--- src/rtl/sha1_msg_feeder_pkg.sv ---
// Shared types and constants for the SHA1 message feeder.
// Holds the feeder FSM state encoding and the message-RAM address layout.
package sha1_feeder_pkg;

    typedef enum logic [1:0] {
        IDLE  = 2'd0,
        WRITE = 2'd1,
        DROP  = 2'd2
    } feeder_state_t;

    localparam int RAM_ADDR_W   = 12;
    localparam int CHAN_FIELD_W = 6;
    localparam int BLK_IDX_W    = 6;
    localparam int RES_W        = 32;

    // Message RAM address: channel in the upper field, block index in the lower one.
    function automatic logic [RAM_ADDR_W-1:0] ram_addr(
        input logic [CHAN_FIELD_W-1:0] chan,
        input logic [BLK_IDX_W-1:0]    idx
    );
        return {chan, idx};
    endfunction

endpackage

--- src/rtl/sha1_msg_feeder_if.sv ---
// Host-facing streams of the SHA1 message feeder: block beats in, result words out.
//
// Handshake: a beat transfers on a rising clock edge where valid and ready are
// both high. The source keeps valid and its payload stable until that edge; the
// sink may raise or drop ready freely, and ready never depends on valid.
interface sha1_msg_feeder_if #(
    parameter int MSG_DATA_WIDTH = 512,
    parameter int TAG_DATA_WIDTH = 14,
    parameter int MSG_LEN_WIDTH  = 6
);
    import sha1_feeder_pkg::*;

    logic                      s_msg_valid;
    logic                      s_msg_ready;
    logic [MSG_DATA_WIDTH-1:0] s_msg_data;
    logic                      s_msg_sop;
    logic                      s_msg_eop;
    logic [MSG_LEN_WIDTH-1:0]  s_msg_len;
    logic [TAG_DATA_WIDTH-1:0] s_msg_tag;

    logic                      m_res_valid;
    logic                      m_res_ready;
    logic [RES_W-1:0]          m_res_data;

    // Feeder side: sinks message beats, sources result words.
    modport slave (
        input  s_msg_valid, s_msg_data, s_msg_sop, s_msg_eop, s_msg_len, s_msg_tag,
        output s_msg_ready,
        output m_res_valid, m_res_data,
        input  m_res_ready
    );

    // Host side: sources message beats, sinks result words.
    modport master (
        output s_msg_valid, s_msg_data, s_msg_sop, s_msg_eop, s_msg_len, s_msg_tag,
        input  s_msg_ready,
        input  m_res_valid, m_res_data,
        output m_res_ready
    );

endinterface

--- src/rtl/sha1_feeder_chan_alloc.sv ---
// Calculation-channel allocator for the SHA1 message feeder.
// After reset every channel is handed out once from an init counter; from then on
// channels come back only through the free-channel FIFO. A single slot (holding
// register, or a FIFO pop whose data arrives this cycle) presents the next channel.
module sha1_feeder_chan_alloc #(
    parameter int CHANNEL_NUM_TOTAL = 64,
    parameter int CHANNEL_NUM_WIDTH = $clog2(CHANNEL_NUM_TOTAL)
) (
    input  logic                         clk,
    input  logic                         rst,
    input  logic                         fifo_empty,
    input  logic [CHANNEL_NUM_WIDTH-1:0] fifo_dout,
    output logic                         fifo_rd_ena,
    output logic                         chan_valid,
    output logic [CHANNEL_NUM_WIDTH-1:0] chan_id,
    input  logic                         chan_take
);

    localparam logic [CHANNEL_NUM_WIDTH:0] INIT_END = (CHANNEL_NUM_WIDTH+1)'(CHANNEL_NUM_TOTAL);

    logic [CHANNEL_NUM_WIDTH:0]   init_cnt;
    logic                         init_done;
    logic                         hold_valid;
    logic [CHANNEL_NUM_WIDTH-1:0] hold_id;
    logic                         pop_pend;
    logic                         slot_busy;

    assign init_done = (init_cnt == INIT_END);
    // A pop in flight already owns the slot, so it blocks a second pop.
    assign slot_busy = hold_valid | pop_pend;

    assign chan_valid  = slot_busy;
    assign chan_id     = hold_valid ? hold_id : fifo_dout;
    assign fifo_rd_ena = init_done & ~fifo_empty & (~slot_busy | chan_take);

    // Slot refill: init counter first, then captured FIFO data that was not taken on arrival.
    always_ff @(posedge clk or posedge rst) begin
        if (rst) begin
            init_cnt   <= '0;
            hold_valid <= 1'b0;
            hold_id    <= '0;
            pop_pend   <= 1'b0;
        end else begin
            pop_pend <= fifo_rd_ena;
            if (!init_done && (!hold_valid || chan_take)) begin
                hold_valid <= 1'b1;
                hold_id    <= init_cnt[CHANNEL_NUM_WIDTH-1:0];
                init_cnt   <= init_cnt + 1'b1;
            end else if (pop_pend && !chan_take) begin
                hold_valid <= 1'b1;
                hold_id    <= fifo_dout;
            end else if (chan_take) begin
                hold_valid <= 1'b0;
            end
        end
    end

endmodule

--- src/rtl/sha1_msg_feeder.sv ---
// SHA1 message feeder: host-side front end of the SHA1 calculation top.
// Takes 512-bit block beats, binds each message to a free calculation channel,
// writes blocks to the message RAM at {channel, block_index}, counts malformed
// messages, and drains the result FIFO to a valid/ready stream.
// Optional build macro SHA1_FEEDER_STATS_EN adds msg_cnt/res_cnt counters.
module sha1_msg_feeder
    import sha1_feeder_pkg::*;
#(
    parameter int CHANNEL_NUM_TOTAL = 64,
    parameter int CHANNEL_NUM_WIDTH = $clog2(CHANNEL_NUM_TOTAL),
    parameter int TAG_DATA_WIDTH    = 14,
    parameter int MSG_DATA_WIDTH    = 512,
    parameter int MSG_LEN_WIDTH     = 6
) (
    input  logic                         sys_clk,
    input  logic                         sys_rst,
    sha1_msg_feeder_if.slave             host,
    output logic [MSG_DATA_WIDTH-1:0]    msg_wr_data,
    output logic                         msg_wr_ena,
    output logic                         msg_wr_sop,
    output logic [RAM_ADDR_W-1:0]        msg_wr_addr,
    output logic [MSG_LEN_WIDTH-1:0]     msg_wr_len,
    output logic [TAG_DATA_WIDTH-1:0]    msg_wr_tag,
    input  logic                         data_sq_fifo_empty,
    input  logic [CHANNEL_NUM_WIDTH-1:0] data_sq_fifo_dout,
    output logic                         data_sq_fifo_rd_ena,
    input  logic                         result_data_empty,
    input  logic [RES_W-1:0]             result_dout,
    output logic                         data_result_fifo_ren,
    output logic [15:0]                  drop_cnt
`ifdef SHA1_FEEDER_STATS_EN
    ,
    output logic [31:0]                  msg_cnt,
    output logic [31:0]                  res_cnt
`endif
);

    // ---------------- channel allocation ----------------
    logic                         chan_valid;
    logic [CHANNEL_NUM_WIDTH-1:0] chan_id;
    logic                         chan_take;

    sha1_feeder_chan_alloc #(
        .CHANNEL_NUM_TOTAL (CHANNEL_NUM_TOTAL),
        .CHANNEL_NUM_WIDTH (CHANNEL_NUM_WIDTH)
    ) u_chan_alloc (
        .clk         (sys_clk),
        .rst         (sys_rst),
        .fifo_empty  (data_sq_fifo_empty),
        .fifo_dout   (data_sq_fifo_dout),
        .fifo_rd_ena (data_sq_fifo_rd_ena),
        .chan_valid  (chan_valid),
        .chan_id     (chan_id),
        .chan_take   (chan_take)
    );

    // ---------------- message FSM ----------------
    feeder_state_t                state_q, state_d;
    logic [MSG_LEN_WIDTH-1:0]     blk_q, blk_d;
    logic [MSG_LEN_WIDTH-1:0]     cur_len;
    logic [TAG_DATA_WIDTH-1:0]    cur_tag;
    logic [CHANNEL_NUM_WIDTH-1:0] cur_chan;

    logic                         rdy;
    logic                         wr_go;
    logic                         wr_first;
    logic                         drop_go;
    logic                         done_go;
    logic [CHANNEL_NUM_WIDTH-1:0] wr_chan;
    logic [MSG_LEN_WIDTH-1:0]     wr_idx;

    assign host.s_msg_ready = rdy;
    assign wr_chan = wr_first ? chan_id : cur_chan;
    assign wr_idx  = wr_first ? '0 : blk_q;

    // Next state, beat acceptance and write/drop decisions for the current beat.
    always_comb begin
        state_d   = state_q;
        blk_d     = blk_q;
        rdy       = 1'b0;
        wr_go     = 1'b0;
        wr_first  = 1'b0;
        drop_go   = 1'b0;
        done_go   = 1'b0;
        chan_take = 1'b0;
        case (state_q)
            IDLE: begin
                rdy = chan_valid;
                if (host.s_msg_valid && chan_valid && host.s_msg_sop) begin
                    chan_take = 1'b1;
                    if (host.s_msg_len == '0) begin
                        if (host.s_msg_eop) begin
                            wr_go    = 1'b1;
                            wr_first = 1'b1;
                            done_go  = 1'b1;
                        end else begin
                            drop_go = 1'b1;
                            state_d = DROP;
                        end
                    end else if (host.s_msg_eop) begin
                        drop_go = 1'b1;
                    end else begin
                        wr_go    = 1'b1;
                        wr_first = 1'b1;
                        blk_d    = MSG_LEN_WIDTH'(1);
                        state_d  = WRITE;
                    end
                end
            end
            WRITE: begin
                rdy = 1'b1;
                if (host.s_msg_valid) begin
                    if (host.s_msg_sop) begin
                        drop_go = 1'b1;
                        state_d = host.s_msg_eop ? IDLE : DROP;
                    end else if (blk_q == cur_len) begin
                        if (host.s_msg_eop) begin
                            wr_go   = 1'b1;
                            done_go = 1'b1;
                            state_d = IDLE;
                        end else begin
                            drop_go = 1'b1;
                            state_d = DROP;
                        end
                    end else if (host.s_msg_eop) begin
                        drop_go = 1'b1;
                        state_d = IDLE;
                    end else begin
                        wr_go = 1'b1;
                        blk_d = blk_q + 1'b1;
                    end
                end
            end
            DROP: begin
                rdy = 1'b1;
                if (host.s_msg_valid && host.s_msg_eop) begin
                    state_d = IDLE;
                end
            end
            default: state_d = IDLE;
        endcase
    end

    // FSM state, block index and per-message context latched on the sop beat.
    always_ff @(posedge sys_clk or posedge sys_rst) begin
        if (sys_rst) begin
            state_q  <= IDLE;
            blk_q    <= '0;
            cur_len  <= '0;
            cur_tag  <= '0;
            cur_chan <= '0;
        end else begin
            state_q <= state_d;
            blk_q   <= blk_d;
            if (chan_take) begin
                cur_len  <= host.s_msg_len;
                cur_tag  <= host.s_msg_tag;
                cur_chan <= chan_id;
            end
        end
    end

    // Registered RAM write port; payload holds between writes.
    always_ff @(posedge sys_clk or posedge sys_rst) begin
        if (sys_rst) begin
            msg_wr_ena  <= 1'b0;
            msg_wr_sop  <= 1'b0;
            msg_wr_data <= '0;
            msg_wr_addr <= '0;
            msg_wr_len  <= '0;
            msg_wr_tag  <= '0;
        end else begin
            msg_wr_ena <= wr_go;
            msg_wr_sop <= wr_go & wr_first;
            if (wr_go) begin
                msg_wr_data <= host.s_msg_data;
                msg_wr_addr <= ram_addr(CHAN_FIELD_W'(wr_chan), BLK_IDX_W'(wr_idx));
                msg_wr_len  <= wr_first ? host.s_msg_len : cur_len;
                msg_wr_tag  <= wr_first ? host.s_msg_tag : cur_tag;
            end
        end
    end

    // Saturating count of malformed messages.
    always_ff @(posedge sys_clk or posedge sys_rst) begin
        if (sys_rst) begin
            drop_cnt <= '0;
        end else if (drop_go && drop_cnt != 16'hFFFF) begin
            drop_cnt <= drop_cnt + 16'd1;
        end
    end

    // ---------------- result path ----------------
    logic [RES_W-1:0] res_mem [2];
    logic             res_wp;
    logic             res_rp;
    logic [1:0]       res_occ;
    logic             ren_pend;
    logic             res_pop;

    // Pops still in flight reserve a slot, so the two entries never overflow.
    assign data_result_fifo_ren = ~result_data_empty & ((res_occ + {1'b0, ren_pend}) < 2'd2);
    assign host.m_res_valid     = (res_occ != 2'd0);
    assign host.m_res_data      = res_mem[res_rp];
    assign res_pop              = host.m_res_valid & host.m_res_ready;

    // Two-entry buffer: capture popped words one cycle after ren, release on handshake.
    always_ff @(posedge sys_clk or posedge sys_rst) begin
        if (sys_rst) begin
            res_mem[0] <= '0;
            res_mem[1] <= '0;
            res_wp     <= 1'b0;
            res_rp     <= 1'b0;
            res_occ    <= 2'd0;
            ren_pend   <= 1'b0;
        end else begin
            ren_pend <= data_result_fifo_ren;
            if (ren_pend) begin
                res_mem[res_wp] <= result_dout;
                res_wp          <= ~res_wp;
            end
            if (res_pop) begin
                res_rp <= ~res_rp;
            end
            case ({ren_pend, res_pop})
                2'b10:   res_occ <= res_occ + 2'd1;
                2'b01:   res_occ <= res_occ - 2'd1;
                default: res_occ <= res_occ;
            endcase
        end
    end

`ifdef SHA1_FEEDER_STATS_EN
    // Wrapping counters of completed messages and delivered results.
    always_ff @(posedge sys_clk or posedge sys_rst) begin
        if (sys_rst) begin
            msg_cnt <= '0;
            res_cnt <= '0;
        end else begin
            if (done_go) msg_cnt <= msg_cnt + 32'd1;
            if (res_pop) res_cnt <= res_cnt + 32'd1;
        end
    end
`else
    logic unused_done;
    assign unused_done = done_go;
`endif

endmodule

--- src/flat_wrapper.sv ---
// flat-port wrapper written by rule: the top's interface ports become plain ports
module sha1_msg_feeder_flat import sha1_feeder_pkg::*;
#(
    parameter int CHANNEL_NUM_TOTAL = 64,
    parameter int CHANNEL_NUM_WIDTH = $clog2(CHANNEL_NUM_TOTAL),
    parameter int TAG_DATA_WIDTH    = 14,
    parameter int MSG_DATA_WIDTH    = 512,
    parameter int MSG_LEN_WIDTH     = 6
)
  (sys_clk, sys_rst, msg_wr_data, msg_wr_ena, msg_wr_sop, msg_wr_addr, msg_wr_len, msg_wr_tag, data_sq_fifo_empty, data_sq_fifo_dout, data_sq_fifo_rd_ena, result_data_empty, result_dout, data_result_fifo_ren, drop_cnt, host_s_msg_valid, host_s_msg_data, host_s_msg_sop, host_s_msg_eop, host_s_msg_len, host_s_msg_tag, host_s_msg_ready, host_m_res_valid, host_m_res_data, host_m_res_ready);
  sha1_msg_feeder_if #(.MSG_DATA_WIDTH(MSG_DATA_WIDTH), .TAG_DATA_WIDTH(TAG_DATA_WIDTH), .MSG_LEN_WIDTH(MSG_LEN_WIDTH)) host_i ();
  input  logic sys_clk;
  input  logic sys_rst;
  output logic [MSG_DATA_WIDTH-1:0] msg_wr_data;
  output logic msg_wr_ena;
  output logic msg_wr_sop;
  output logic [RAM_ADDR_W-1:0] msg_wr_addr;
  output logic [MSG_LEN_WIDTH-1:0] msg_wr_len;
  output logic [TAG_DATA_WIDTH-1:0] msg_wr_tag;
  input  logic data_sq_fifo_empty;
  input  logic [CHANNEL_NUM_WIDTH-1:0] data_sq_fifo_dout;
  output logic data_sq_fifo_rd_ena;
  input  logic result_data_empty;
  input  logic [RES_W-1:0] result_dout;
  output logic data_result_fifo_ren;
  output logic [15:0] drop_cnt;
  input wire logic [$bits(host_i.s_msg_valid)-1:0] host_s_msg_valid;
  input wire logic [$bits(host_i.s_msg_data)-1:0] host_s_msg_data;
  input wire logic [$bits(host_i.s_msg_sop)-1:0] host_s_msg_sop;
  input wire logic [$bits(host_i.s_msg_eop)-1:0] host_s_msg_eop;
  input wire logic [$bits(host_i.s_msg_len)-1:0] host_s_msg_len;
  input wire logic [$bits(host_i.s_msg_tag)-1:0] host_s_msg_tag;
  output wire logic [$bits(host_i.s_msg_ready)-1:0] host_s_msg_ready;
  output wire logic [$bits(host_i.m_res_valid)-1:0] host_m_res_valid;
  output wire logic [$bits(host_i.m_res_data)-1:0] host_m_res_data;
  input wire logic [$bits(host_i.m_res_ready)-1:0] host_m_res_ready;
  assign host_i.s_msg_valid = host_s_msg_valid;
  assign host_i.s_msg_data = host_s_msg_data;
  assign host_i.s_msg_sop = host_s_msg_sop;
  assign host_i.s_msg_eop = host_s_msg_eop;
  assign host_i.s_msg_len = host_s_msg_len;
  assign host_i.s_msg_tag = host_s_msg_tag;
  assign host_s_msg_ready = host_i.s_msg_ready;
  assign host_m_res_valid = host_i.m_res_valid;
  assign host_m_res_data = host_i.m_res_data;
  assign host_i.m_res_ready = host_m_res_ready;
  sha1_msg_feeder #(.CHANNEL_NUM_TOTAL(CHANNEL_NUM_TOTAL), .CHANNEL_NUM_WIDTH(CHANNEL_NUM_WIDTH), .TAG_DATA_WIDTH(TAG_DATA_WIDTH), .MSG_DATA_WIDTH(MSG_DATA_WIDTH), .MSG_LEN_WIDTH(MSG_LEN_WIDTH)) u_core (.sys_clk(sys_clk), .sys_rst(sys_rst), .host(host_i), .msg_wr_data(msg_wr_data), .msg_wr_ena(msg_wr_ena), .msg_wr_sop(msg_wr_sop), .msg_wr_addr(msg_wr_addr), .msg_wr_len(msg_wr_len), .msg_wr_tag(msg_wr_tag), .data_sq_fifo_empty(data_sq_fifo_empty), .data_sq_fifo_dout(data_sq_fifo_dout), .data_sq_fifo_rd_ena(data_sq_fifo_rd_ena), .result_data_empty(result_data_empty), .result_dout(result_dout), .data_result_fifo_ren(data_result_fifo_ren), .drop_cnt(drop_cnt));
endmodule
--- config.mk ---
export PLATFORM = asap7
export DESIGN_NAME = sha1_msg_feeder_flat
export DESIGN_NICKNAME = d
export VERILOG_FILES = /design/src/rtl/sha1_msg_feeder_pkg.sv /design/src/rtl/sha1_msg_feeder_if.sv /design/src/rtl/sha1_feeder_chan_alloc.sv /design/src/rtl/sha1_msg_feeder.sv /design/src/flat_wrapper.sv
export SDC_FILE = /design/constraint.sdc
export NUM_CORES = 1
export LEC_CHECK = 0
export BUFFER_PORTS_ARGS = -buffer_cell BUFx2_ASAP7_75t_R
export CORE_MARGIN = 1
export CORE_UTILIZATION = 29
export CORNER = BC
export CTS_CLUSTER_DIAMETER = 30
export CTS_CLUSTER_SIZE = 16
export DETAILED_ROUTE_END_ITERATION = 8
export PLACE_DENSITY_LB_ADDON = 0.3
export SETUP_SLACK_MARGIN = 5.0
export SYNTH_ARGS = -nofsm -noshare
export SYNTH_HDL_FRONTEND = slang
export SYNTH_HIERARCHICAL = 1
export SYNTH_MINIMUM_KEEP_SIZE = 0
export SYNTH_SLANG_ARGS = --single-unit
--- constraint.sdc ---
# times in ps, capacitances in fF
create_clock -name sys_clk -period 2300 [get_ports sys_clk]
set_input_delay 115 -clock sys_clk [delete_from_list [all_inputs] [get_ports sys_clk]]
set_output_delay 115 -clock sys_clk [all_outputs]
set_load 2 [all_outputs]
After elaboration in Yosys (flattened, before gate mapping)
Cells that the tools add are included.

operators by class
  add/subtract/negate cells = 6
  $mul = 0
  div/mod/pow operators = 0
  $lt $le $gt $ge = 4
  equal/unequal tests = 16
  shift operators = 0
  mux-type cells = 54
  bitwise gates (word level) = 14
  reduce and logical (&&, ||, !) cells = 21

operators by type and width
  kind                     count
  $mux W32                 4
  $mux W6                  13
  $bwmux W64               1
  $demux W32 S1            1
  $mux W2                  10
  $mux W1                  18
  $add A16 B1 Y16 const B  1
  $ne A16 B16 Y1 const B   1
  $mux W14                 1
  $ne A2 B2 Y1 const B     6
  $pmux W6 S2              1
  $reduce_and A8 Y1        1
  $reduce_bool A2 Y1       4
  $add A7 B1 Y7 const B    1
  $eq A7 B7 Y1 const B     1
  $logic_and A1 B1 Y1      7
  $add A6 B1 Y6 const B    1
  $eq A6 B6 Y1             1
  $logic_not A6 Y1         1
  $pmux W1 S2              3
  $pmux W2 S3              1
  $and A1 B1 Y1            5
  $not A1 Y1               5
  $reduce_and A5 Y1        1
  18 further kinds         26

storage, ports and cells
  register bits after elaboration = 680
  latch bits = 0
  bits in writable memories = 0
  ROM bits = 0
  output and inout port bits = 598
  logic and storage cells = 137
  memories kept = 0

Longest topological paths before layout
Gate-level depths: netlist (run 1).

  word-level depth = 9
  depth in mapped cells = 14
  mapped depth without buffers = 9

By module
The synthesis (run 1) kept the hierarchy.

modules (own cells, without submodules)
  module                  times used  cells each  area an instance (µm²)  sequential area each (µm²)
  sha1_msg_feeder         1           2915        434.294                 252.088
  sha1_feeder_chan_alloc  1           87          12.320                  5.686

Worst setup path before layout (run 1)
OpenSTA, ideal clock, no wires.

  path type = input to output
  start point = input port host_s_msg_sop
  end point = output port data_sq_fifo_rd_ena
  arrival time = 230.4 ps
  required time = 2185.0 ps
  path slack = 1954.6 ps
  stages = 6
  buffers on the path = 1
  cells stage by stage = AND4x1 > NAND2x1 > INVx1 > BUFx2 > AO21x1 > AND3x1

on the way
  word-level cells in the longest chain between the ends = 5

ends and longest elaborated chain
  item                  line                          source
  start, declared       flat_wrapper.sv:29            input wire logic [$bits(host_i.s_msg_sop)-1:0] host_s_msg_sop;
  $logic_and A1 B1 Y1   sha1_msg_feeder.sv:89         if (host.s_msg_valid && chan_valid && host.s_msg_sop) begin
  $mux W1               sha1_msg_feeder.sv:89
  $mux W1               sha1_msg_feeder.sv:86         case (state_q)
  via u_core.chan_take  sha1_msg_feeder.sv:41         logic chan_take;
  $or A1 B1 Y1          sha1_feeder_chan_alloc.sv:34  assign fifo_rd_ena = init_done & ~fifo_empty & (~slot_busy | chan_take);
  $and A1 B1 Y1         sha1_feeder_chan_alloc.sv:34
  end, declared         flat_wrapper.sv:22            output logic data_sq_fifo_rd_ena;

The timed path passes the listed nets, and every way through them passes these cells.

Final worst setup path (run 1)
  start point = register u_core.u_chan_alloc.hold_valid
  end point = register u_core.msg_wr_data[142]

on the way
  word-level cells in the longest chain between the ends = 5

ends and longest elaborated chain
  item                               line                          source
  start, declared                    sha1_feeder_chan_alloc.sv:23  logic hold_valid;
  start signal, assigned             sha1_feeder_chan_alloc.sv:40  hold_valid <= 1'b0;
  start signal, assigned             sha1_feeder_chan_alloc.sv:46  hold_valid <= 1'b1;
  start signal, assigned             sha1_feeder_chan_alloc.sv:50  hold_valid <= 1'b1;
  $or A1 B1 Y1                       sha1_feeder_chan_alloc.sv:30  assign slot_busy = hold_valid | pop_pend;
  via u_core.chan_valid              sha1_msg_feeder.sv:39         logic chan_valid;
  $logic_and A1 B1 Y1 (2 in series)  sha1_msg_feeder.sv:89
  $mux W1                            sha1_msg_feeder.sv:89
  $pmux W1 S2                        sha1_msg_feeder.sv:86
  end signal, assigned               sha1_msg_feeder.sv:176        msg_wr_data <= host.s_msg_data;
  end, declared                      sha1_msg_feeder.sv:18         output logic [MSG_DATA_WIDTH-1:0] msg_wr_data,

The timed path passes the listed nets, and every way through them passes these cells.
A chain may end at the register's enable or synchronous reset.

==> results of run 1 <==
==> kinds of logic after synthesis <==
kind of cell / Yosys count / synth area share [%]
buffers and inverters: 786 / 9.66
AND/OR/NAND/NOR: 765 / 15.2
AO/OA/AOI/OAI: 736 / 16.2
flip-flops: 680 / 57.7
XOR/XNOR: 33 / 1.19
other: 2 / 0.0196
==> worst register-to-register path: cells and delay by family (launching register included) <==
kind / cells / stage delay, ps
AOI/OAI and AO/OA: 1 / 128
buffers and inverters: 5 / 309
DFF: 1 / 85
and+or+nand+nor: 5 / 141
==> worst paths after layout <==
check / startpoint / to / slack, ps
worst max register to register: u_core/u_chan_alloc/hold_valid / u_core/msg_wr_data[142] / 1614
min in group asynchronous: sys_rst / u_core/drop_cnt[1] / 49
worst max-delay path: u_core/u_chan_alloc/hold_valid / u_core/msg_wr_data[142] / 1614
worst min register to register: u_core/msg_wr_addr[2] / u_core/msg_wr_addr[2] / 40
worst min-delay path: u_core/msg_wr_addr[2] / u_core/msg_wr_addr[2] / 40
max in group asynchronous: sys_rst / u_core/msg_wr_data[304] / 1815
==> metrics by stage <==
stage          area (um2)  util, %  hold WS (ps)  total power [uW]  worst slack (ps)
2_1_floorplan         476        -          37.6              1660               901
3_3_place_gp          559     36.4          39.2              1960              1649
3_5_place_dp          559     36.4          39.2              1960              1651
4_1_cts               575     37.4          24.2              2310              1679
5_1_grt               576     37.5          33.9              2380              1597
6_report              576     37.5          39.5              2300              1614
==> sequential cells by signal, summed over array words and instances (netlist names), 2 cells and up <==
register,count
u_core/msg_wr_data,512
u_core/state_q,2
u_core/u_chan_alloc/init_cnt,7
u_core/msg_wr_len,6
u_core/msg_wr_addr,12
u_core/u_chan_alloc/hold_id,6
u_core/res_occ,2
u_core/cur_chan,6
u_core/cur_len,6
u_core/msg_wr_tag,14
u_core/res_mem,64
u_core/drop_cnt,16
u_core/blk_q,6
u_core/cur_tag,14
==> Yosys cell counts (all sizes together), types with 2 or more instances <==
cell / number / area share (%)
BUF: 159 / 3.5
NAND2: 134 / 2.6
XNOR2: 28 / 1.0
AO22: 3 / 0.088
OR2: 14 / 0.27
OR5: 4 / 0.10
INV: 627 / 6.2
AO21: 539 / 11
AND4: 5 / 0.12
OAI22: 3 / 0.098
NOR3: 3 / 0.14
AOI21: 4 / 0.10
AOI221: 16 / 0.73
OR4: 6 / 0.14
OAI21: 7 / 0.18
XOR2: 5 / 0.18
AND2: 527 / 10
OA211: 19 / 0.50
DFFASRHQN: 680 / 58
OR3: 20 / 0.39
AND3: 8 / 0.16
AO32: 5 / 0.13
OA21: 136 / 3.1
AND5: 3 / 0.12
NOR2: 41 / 0.82
TIEHI: 2 / 0.020
==> final cells by class <==
cell class,instances,area [um2],area share [%]
Timing Repair Buffer,1199,89.0,15.5
Tie cell,680,29.7,5.17
Multi-Input combinational cell,1534,146,25.3
Clock buffer,49,15.0,2.60
Sequential cell,680,258,44.8
Inverter,627,27.6,4.79
Tap cell,363,10.6,1.84
Clock inverter,1,0.321,0.0557
==> metal layers <==
| metal | up-vias | GRT usage [%] | part of all wire, % |
|---|---|---|---|
| M1 | 12000 | - | - |
| M2 | 17600 | 19.1 | 33 |
| M3 | 2311 | 16.7 | 42 |
| M4 | 831 | 6.81 | 15 |
| M5 | 16 | 5.48 | 9.7 |
| M6 | 2 | 0 | 0.050 |
| M7 | - | 0 | 0.035 |
==> power by group <==
group | leakage [uW] | internal (uW) | switching (uW) | total, uW
Sequential | 0.0784 | 738 | 92.7 | 830
Combinational | 0.182 | 595 | 528 | 1120
Clock | 0.0152 | 186 | 161 | 347
==> summary.md, run 1 <==
| Metric | Value |
|---|---|
| Worst Path Arrival | 743 ps |
| Area delta synth->final | 28.9% |
| Top delay family on crit path | buffers and inverters |
| CP Cell Sequence | NAND2x1 -> AND4x1 -> NAND2x1 -> OR3x1 -> BUFx3 -> INVx5 -> NOR3x2 -> INVx6 -> BUFx3 -> BUFx6f -> AO21x2 |
| Gr usage total | 9.59% |
| Total negative slack | 0 ps |
| Share of cells above drive strength 1 | 45.3% |
| Die X | 41.2 um |
| Fillers | 7462 |
| CP max stage cell | DFFASRHQNx1 |
| Clk_skew | 10.7 ps |
| Hold Path Class | flip-flop to flip-flop |
| Post-synth top flop | DFFASRHQNx1 |
| # setup viols final | 0 |
| CTS tree | built |
| First-pass GRT wire length | 19900 um |
| Syn Inst Count | 3002 |
| PortBufs | 1175 |
| Average wire per standard cell | 2.75 um |
| Ant diodes | 0 |
| Highest clock rate | 1460 MHz |
| Slew @ Worst Pin | 290 ps |
| Row cnt | 145 |
| Most common cell after layout, fill and taps aside | BUFx2 |
| Post-layout min period | 686 ps |
| Largest net degree at the start of global routing | 148 |
| Post-CTS Hold Buffers | 0 |
| DP HPWL | 10800 um |
| I/O Pins | 1176 |
| Clock Tree Buf Depth | 3 |
| DR iter-0 viols | 822 |
| Pleak | 0.276 uW |
| Clock net sink count | 680 |
| Core box area | 0.00153 mm2 |
| M4 wire length | 2170 um |
| TritonCTS Buffers | 48 |
| Hold Violations, Final | 0 |
| Die Height | 41.2 um |
| Post CTS Setup Buffer Count | 0 |
| Sequential area share after synthesis | 57.7% |
| Worst Setup Start Kind | flip-flop |
| Overflow after GRT | 0 |
| Fraction of registers with async set/reset | 100% |
| First-pass DRT Iterations | 6 |
| Commonest cells after routing, fill and taps aside | BUFx2 (1175), DFFASRHQNx1 (680), TIEHIx1 (680) |
| Non-filler cells, final | 5133 |
| Slew HR | 9.23% |
| Worst path depth | 11 |
| Die area | 0.00170 mm2 |
| Bufs and invs on worst path | 5 |
| Dpl cells | 5080 |
| Final period utilization | 29.8% |
| Crit Path Max Fanout | 118 |
| Setup CP Type | flip-flop to flip-flop |
| Final Net Count | 5348 |
| Critical path endpoint category | flip-flop |
| Vias/cell | 6.38 |
| Vias in the first global route | 30300 |
| Yosys reg bits | 680 |
| P per Cell Area | 4000 mW/mm2 |
| Root buffer cell | BUFx8 |
| VDD IR-drop max | 1.03 mV |
| Peak per-stage delay on the critical path | 85 ps |
| Distinct cells, synth | 41 |
| RSZ-0062 raised after global routing | no |
| Max Cap Violations | 0 |
| Post-CTS sizing | 0 |
| DRT M2 WL | 4680 um |
| Worst-path clk slew | 14 ps |
| Mean post-synth cell area | 0.149 um2 |
| Reg2reg path depth | 11 |
| H-tree Lvls | 2 |
| Cell Area, Synth | 447 um2 |
| DR vias | 32800 |
| Drt drc | 0 |
| Starting Density | 29.1% |
| Antenna-violating nets left | 0 |
| Status | finished clean |
| Synth warnings | 34 |
| Routed wl M3 | 5870 um |
| RD Place Congestion | 0.626 |
| Hold Path Depth | 1 |
| Critical Path RT | 2357 ps |
| Max-slew violations | 0 |
| Worst skew pair latency | 80 ps |
| Final wirelength | 14100 um |
Note: power is estimated with default switching activity, not from simulation.
==> inputs of run 2 (changes only) <==
==> constraint.sdc (replaced) <==
# times in ps, capacitances in fF
create_clock -name sys_clk -period 670 [get_ports sys_clk]
set_input_delay 33.5 -clock sys_clk [delete_from_list [all_inputs] [get_ports sys_clk]]
set_output_delay 33.5 -clock sys_clk [all_outputs]
set_load 2 [all_outputs]
==> run 2 against run 1 <==
  * The run now ends with max-slew violations unresolved
  * Sequential share of layout area fell by 9.8 points
  * Maximum frequency rose by 29%
  * Global-route usage rose by 0.70 points
  * Die area did not move
  * Largest cell class unchanged
  * Highest routed layer unchanged
==> summary.md, run 2 (synthesis results as in run 1) <==
| Metric | Value |
|---|---|
| DR iter-0 viols | 952 (+16%) |
| Post-Place Setup Slack | 199 ps (-1452 ps) |
| Slew HR | -12.7% (-22 points) |
| Worst-path clk slew | 12 ps (about the same) |
| Core box area | 0.00153 mm2 (unchanged) |
| Worst Path Arrival | 595 ps (-148 ps) |
| Hold Path End | u_core/msg_wr_data[405] |
| RD Place Congestion | 0.637 (+1.7%) |
| Most frequent CP cell | NAND2x1 |
| Worst Setup Start Kind | flip-flop |
| Post-CTS sizing | 0 (unchanged) |
| Clk_skew | 8.11 ps (-2.60 ps) |
| DRT M2 WL | 5030 um (+7.4%) |
| Clock net sink count | 680 (unchanged) |
| Vias/cell | 5.97 (-6.5%) |
| TritonCTS Buffers | 48 (unchanged) |
| Hold Path Depth | 5 (+4) |
| Antenna-violating nets left | 0 (unchanged) |
| Critical path endpoint category | flip-flop |
| Ant diodes | 0 (unchanged) |
| Largest net degree at the start of global routing | 149 (+0.68%) |
| Most common cell after layout, fill and taps aside | BUFx2 |
| Post CTS Setup Buffer Count | 0 (unchanged) |
| Hold Violations, Final | 0 (unchanged) |
| # setup viols final | 0 (unchanged) |
| Peak per-stage delay on the critical path | 84 ps (about the same) |
| Slew @ Worst Pin | 361 ps (+70.1 ps) |
| Failing checks | max-slew violations |
| CP Cell Sequence | NAND2x1 -> AND4x1 -> NAND2x1 -> OR3x1 -> BUFx3 -> INVx5 -> NOR3x2 -> INVx6 -> BUFx6f -> AO21x2 -> BUFx2 |
| Total negative slack | 0 ps (unchanged) |
| CTS tree | built |
| Average wire per standard cell | 2.23 um (-19%) |
| M4 wire length | 2470 um (+14%) |
| Gr usage total | 10.3% (+0.70 points) |
| Fillers | 7098 (-4.9%) |
| Status | finished, violations left |
| Share of cells above drive strength 1 | 62.7% (+17 points) |
| Setup CP Type | flip-flop to flip-flop |
| Max-slew violations | 40 (+40) |
| I/O Pins | 1176 (unchanged) |
| Final Net Count | 7567 (+41%) |
| Multi-input gate area | 146 um2 (unchanged) |
| First-pass GRT wire length | 21600 um (+9.0%) |
| Post-layout min period | 532 ps (-154 ps) |
| Post-Route Utilization | 48.0% (+11 points) |
| CP max stage cell | DFFASRHQNx1 |
| Drt drc | 0 (unchanged) |
| Regs by FF count | u_core/msg_wr_data x512, u_core/res_mem x64, u_core/drop_cnt x16 |
| Crit Path Max Fanout | 82 (-31%) |
| Overflow after GRT | 0 (unchanged) |
| Reg2reg path depth | 11 (unchanged) |
| Final period utilization | 79.4% (+50 points) |
| DP HPWL | 11100 um (+2.4%) |
| Max Cap Violations | 0 (unchanged) |
| R2R Setup Slk | 138 ps (-1476 ps) |
| Final wirelength | 16400 um (+16%) |
| Worst r2r dst | u_core/msg_wr_data[70] |
| Reg with most FFs | u_core/msg_wr_data |
| Hold Path Class | primary input to flip-flop |
| H-tree Lvls | 2 (unchanged) |
| Row cnt | 145 (unchanged) |
| Worst Hold Launch | host_s_msg_data[405] |
| Commonest cells after routing, fill and taps aside | BUFx2 (3382), DFFASRHQNx1 (680), TIEHIx1 (680) |
| Pleak | 0.373 uW (+35%) |
| Area delta synth->final | 65.1% |
| Worst skew pair latency | 78 ps (-3 ps) |
| Routed wl M3 | 7990 um (+36%) |
| Reg area | 258 um2 (unchanged) |
| Root buffer cell | BUFx8 |
| Clock Tree Buf Depth | 3 (unchanged) |
| R2r startpoint | u_core/u_chan_alloc/hold_valid |
| VDD IR-drop max | 3.53 mV (+240%) |
| First-pass DRT Iterations | 4 (-2) |
| Die area | 0.00170 mm2 (unchanged) |
| Highest clock rate | 1880 MHz (+29%) |
| PortBufs | 1175 (unchanged) |
| Die Height | 41.2 um (unchanged) |
| RSZ-0062 raised after global routing | no |
| Largest register FFs | 512 (unchanged) |
| Vias in the first global route | 35600 (+17%) |
| Starting Density | 29.1% (unchanged) |
| Critical Path RT | 733 ps (-1624 ps) |
| Final setup margin | 138 ps (-1476 ps) |
| DR vias | 43900 (+34%) |
| P per Cell Area | 12100 mW/mm2 (+200%) |
| Die X | 41.2 um (unchanged) |
## run 2: layout make-up
cell class / instances / share of cell area, %
clock buffer: 49 / 2.03
clock inverter: 1 / 0.0435
inverter: 627 / 3.76
multi-input combinational: 1534 / 19.8
sequential: 680 / 35.0
tap: 363 / 1.44
tie: 680 / 4.03
timing repair buffer: 3418 / 34.0
## run 2: worst max-delay path, delay by kind of cell, from the launching register on
| kind | cells | cell delay, ps |
|---|---|---|
| buf+inv | 5 | 149 |
| simple gates | 5 | 119 |
| flops | 1 | 84 |
| compound gates | 1 | 30 |
## run 2: worst max path at each step
stage	startpoint	endpoint	slack, ps	cells past startpoint
4_1_cts	u_core/u_chan_alloc/hold_valid	u_core/msg_wr_data[269]	181	11
2_1_floorplan	sys_rst	u_core/blk_q[0]	213	1
3_3_place_gp	u_core/u_chan_alloc/hold_valid	u_core/msg_wr_data[126]	200	10
6_report	u_core/u_chan_alloc/hold_valid	u_core/msg_wr_data[70]	138	11
3_5_place_dp	u_core/u_chan_alloc/hold_valid	u_core/msg_wr_data[256]	199	10
5_1_grt	u_core/u_chan_alloc/hold_valid	u_core/msg_wr_data[262]	136	11
## run 2: routing by layer
metal  vias to the layer above  GRT usage [%]  part of all wire [%]
M7                           -              0                 0.012
M6                           2              0                 0.049
M5                           7           4.51                   5.5
M4                         824           6.81                    15
M3                        3606           19.4                    49
M2                       23100           20.3                    31
M1                       16400              -                     -
## run 2: what timing repair did
item / in CTS / in global routing
hold buffers: 1030 / 1177
endpoints found under the setup margin: 0 / 0
endpoints found under the hold margin: 766 / 662
## run 2: metrics by stage
step | instances | total power, uW | hold slack, ps | instance area (um2)
after CTS | 6175 | 8450 | -40.6 | 652
after detailed placement | 5095 | 6750 | 38.9 | 561
after global placement | 5094 | 6740 | 39.0 | 561
after global routing | 7352 | 9210 | -1.06 | 737
final | 7352 | 8930 | 5.54 | 737
after floorplan | 3680 | 5650 | 31.6 | 476
## run 2: power by group
part           switching [uW]  internal (uW)  total (uW)
clock network             559            637        1200
logic                    2110           2760        4870
registers                 333           2530        2870
total                    3000           5930        8930
==> inputs of run 3 (changes only) <==
==> constraint.sdc (replaced) <==
# times in ps, capacitances in fF
create_clock -name sys_clk -period 520 [get_ports sys_clk]
set_input_delay 26 -clock sys_clk [delete_from_list [all_inputs] [get_ports sys_clk]]
set_output_delay 26 -clock sys_clk [all_outputs]
set_load 2 [all_outputs]
==> run 3 against run 2 <==
  * The flow finishes with violations (negative hold slack)
  * Clock power is 28% higher
  * Critical path type unchanged
  * Highest routed layer is now M6
  * Final area up 0.63%
  * Final cell count is 0.80% higher
  * First-iteration DRC count decreased by 4.7%
==> summary.md, run 3 (synthesis results as in run 1) <==
| Metric | Value |
|---|---|
| Fillers | 7070 (-0.39%) |
| RSZ-0062 raised after global routing | no |
| Core box area | 0.00153 mm2 (unchanged) |
| Critical path endpoint category | flip-flop |
| Crit Path Max Fanout | 52 (-37%) |
| Area delta synth->final | 66.2% |
| Post-CTS sizing | 0 (unchanged) |
| P per Cell Area | 15500 mW/mm2 (+28%) |
| Overflow after GRT | 0 (unchanged) |
| Max-slew violations | 0 (-100%) |
| Worst Hold Launch | host_s_msg_data[339] |
| Placed cell area | 561 um2 (-0.11%) |
| Hold Path Class | primary input to flip-flop |
| Multi-input gate area | 146 um2 (unchanged) |
| Critical Path RT | 579 ps (-154 ps) |
| Routed wl M3 | 7930 um (-0.80%) |
| Hold Violations, Final | 88 (+88) |
| R2R Setup Slk | 21 ps (-117 ps) |
| DRT M2 WL | 5090 um (+1.2%) |
| Most common cell after layout, fill and taps aside | BUFx2 |
| R2r startpoint | u_core/u_chan_alloc/hold_valid |
| RD Place Congestion | 0.643 (+0.97%) |
| Final wirelength | 16500 um (+0.46%) |
| Total negative slack | 0 ps (unchanged) |
| Status | finished, violations left |
| Gr usage total | 10.3% (+0.013 points) |
| Hold Path End | u_core/msg_wr_data[339] |
| Die X | 41.2 um (unchanged) |
| Ant diodes | 0 (unchanged) |
| Post-layout min period | 499 ps (-33.4 ps) |
| Root buffer cell | BUFx8 |
| Worst r2r dst | u_core/msg_wr_data[122] |
| Worst-path clk slew | 14 ps (about the same) |
| Vias in the first global route | 35500 (-0.28%) |
| Final Cell Area | 742 um2 (+0.63%) |
| Drt drc | 0 (unchanged) |
| Antenna-violating nets left | 0 (unchanged) |
| First-pass DRT Iterations | 5 (+1) |
| Row cnt | 145 (unchanged) |
| Worst skew pair latency | 84 ps (+6 ps) |
| Pleak | 0.377 uW (+0.93%) |
| Reg area | 258 um2 (unchanged) |
| Hold Path Depth | 5 (unchanged) |
| Non-filler cells, final | 7411 (+0.80%) |
| DP HPWL | 11000 um (-0.78%) |
| Regs by FF count | u_core/msg_wr_data x512, u_core/res_mem x64, u_core/drop_cnt x16 |
| DR iter-0 viols | 907 (-4.7%) |
| VDD IR-drop max | 3.94 mV (+12%) |
| Largest register FFs | 512 (unchanged) |
| Final period utilization | 95.9% (+16 points) |
| Clock Tree Buf Depth | 3 (unchanged) |
| Final Net Count | 7626 (+0.78%) |
| M4 wire length | 2460 um (-0.36%) |
| Slew @ Worst Pin | 260 ps (-100 ps) |
| # setup viols final | 0 (unchanged) |
| Setup CP Type | flip-flop to flip-flop |
| First-pass GRT wire length | 21700 um (about the same) |
| Slew HR | 18.7% (+31 points) |
| Starting Density | 29.1% (unchanged) |
| Failing checks | negative hold slack |
| Final worst hold slack | -3.59 ps (-9.12 ps) |
| CTS tree | built |
| Largest net degree at the start of global routing | 156 (+4.7%) |
| Post-CTS Hold Buffers | 1030 (unchanged) |
| Average wire per standard cell | 2.22 um (-0.34%) |
| Post CTS Setup Buffer Count | 0 (unchanged) |
| I/O Pins | 1176 (unchanged) |
| Reg with most FFs | u_core/msg_wr_data |
| Max Cap Violations | 0 (unchanged) |
| PortBufs | 1175 (unchanged) |
| DR vias | 44300 (+0.94%) |
| Vias/cell | 5.98 (+0.14%) |
| Worst Setup Start Kind | flip-flop |
| Reg2reg path depth | 11 (unchanged) |
| Worst Path Arrival | 557 ps (-38 ps) |
| Commonest cells after routing, fill and taps aside | BUFx2 (3441), DFFASRHQNx1 (680), TIEHIx1 (680) |
| H-tree Lvls | 2 (unchanged) |
| Dpl cells | 5092 (-0.059%) |
| Share of cells above drive strength 1 | 63.0% (+0.31 points) |
| Die area | 0.00170 mm2 (unchanged) |
| Highest clock rate | 2010 MHz (+6.7%) |
| Die Height | 41.2 um (unchanged) |
| Crit. Startpoint | u_core/u_chan_alloc/hold_valid |
| Clk_skew | 11.8 ps (+3.72 ps) |
| Clock net sink count | 680 (unchanged) |
| TritonCTS Buffers | 48 (unchanged) |
run 3: changes by cell type in the layout (fill, tap and decap cells not counted):
| cell | previous run | this run |
|---|---|---|
| BUFx6f | 13 | 11 |
| BUFx2 | 3382 | 3441 |
| BUFx16f | 45 | 47 |
run 3: worst max path at each step:
| stage | to | slack (ps) |
|---|---|---|
| final | u_core/msg_wr_data[122] | 21 |
| after global routing | u_core/msg_wr_data[122] | 9 |
| after CTS | data_sq_fifo_rd_ena | 78 |
| after detailed placement | u_core/msg_wr_data[126] | 97 |
| after global placement | u_core/msg_wr_data[142] | 94 |
| after floorplan | u_core/blk_q[0] | 70 |
run 3: per-stage QoR:
stage | worst slack, ps | power, uW | util (%)
5_1_grt | 9.20 | 11900 | 48.4
6_report | 21.5 | 11500 | 48.4
4_1_cts | 78.4 | 10900 | 42.4
2_1_floorplan | 70.2 | 7270 | -
3_5_place_dp | 97.5 | 8700 | 36.5
3_3_place_gp | 93.5 | 8670 | 36.5
run 3: area by class of cell:
class | instances | share of cell area, %
tie | 680 | 4.01
clock inverter | 1 | 0.0432
multi-input combinational | 1534 | 19.6
clock buffer | 49 | 2.02
tap | 363 | 1.43
inverter | 627 | 3.73
timing repair buffer | 3477 | 34.4
sequential | 680 | 34.7
run 3: critical path, cell delays in order (launching register included):
cell and delay (ps):
DFFASRHQNx1 83, NAND2x1 28, AND4x1 27, NAND2x1 9
OR3x1 30, INVx5 9, NOR3x2 36, INVx6 42
BUFx16f 31, BUFx3 59, AO21x2 27, BUFx2 13
run 3: power breakdown:
| group | internal (uW) | total, uW | switching [uW] |
|---|---|---|---|
| sequential | 3260 | 3680 | 422 |
| combinational | 3550 | 6300 | 2740 |
| clock | 823 | 1540 | 719 |
| total | 7640 | 11500 | 3880 |
run 3: per-layer routing:
metal  global-route usage [%]  up-vias  share of wire [%]
M1                          -    16500                  -
M2                       20.3    23300                 31
M3                       19.4     3621                 48
M4                       6.80      860                 15
M5                       4.69        6                6.0
M6                          0        0              0.012
M7                          0        -                  0
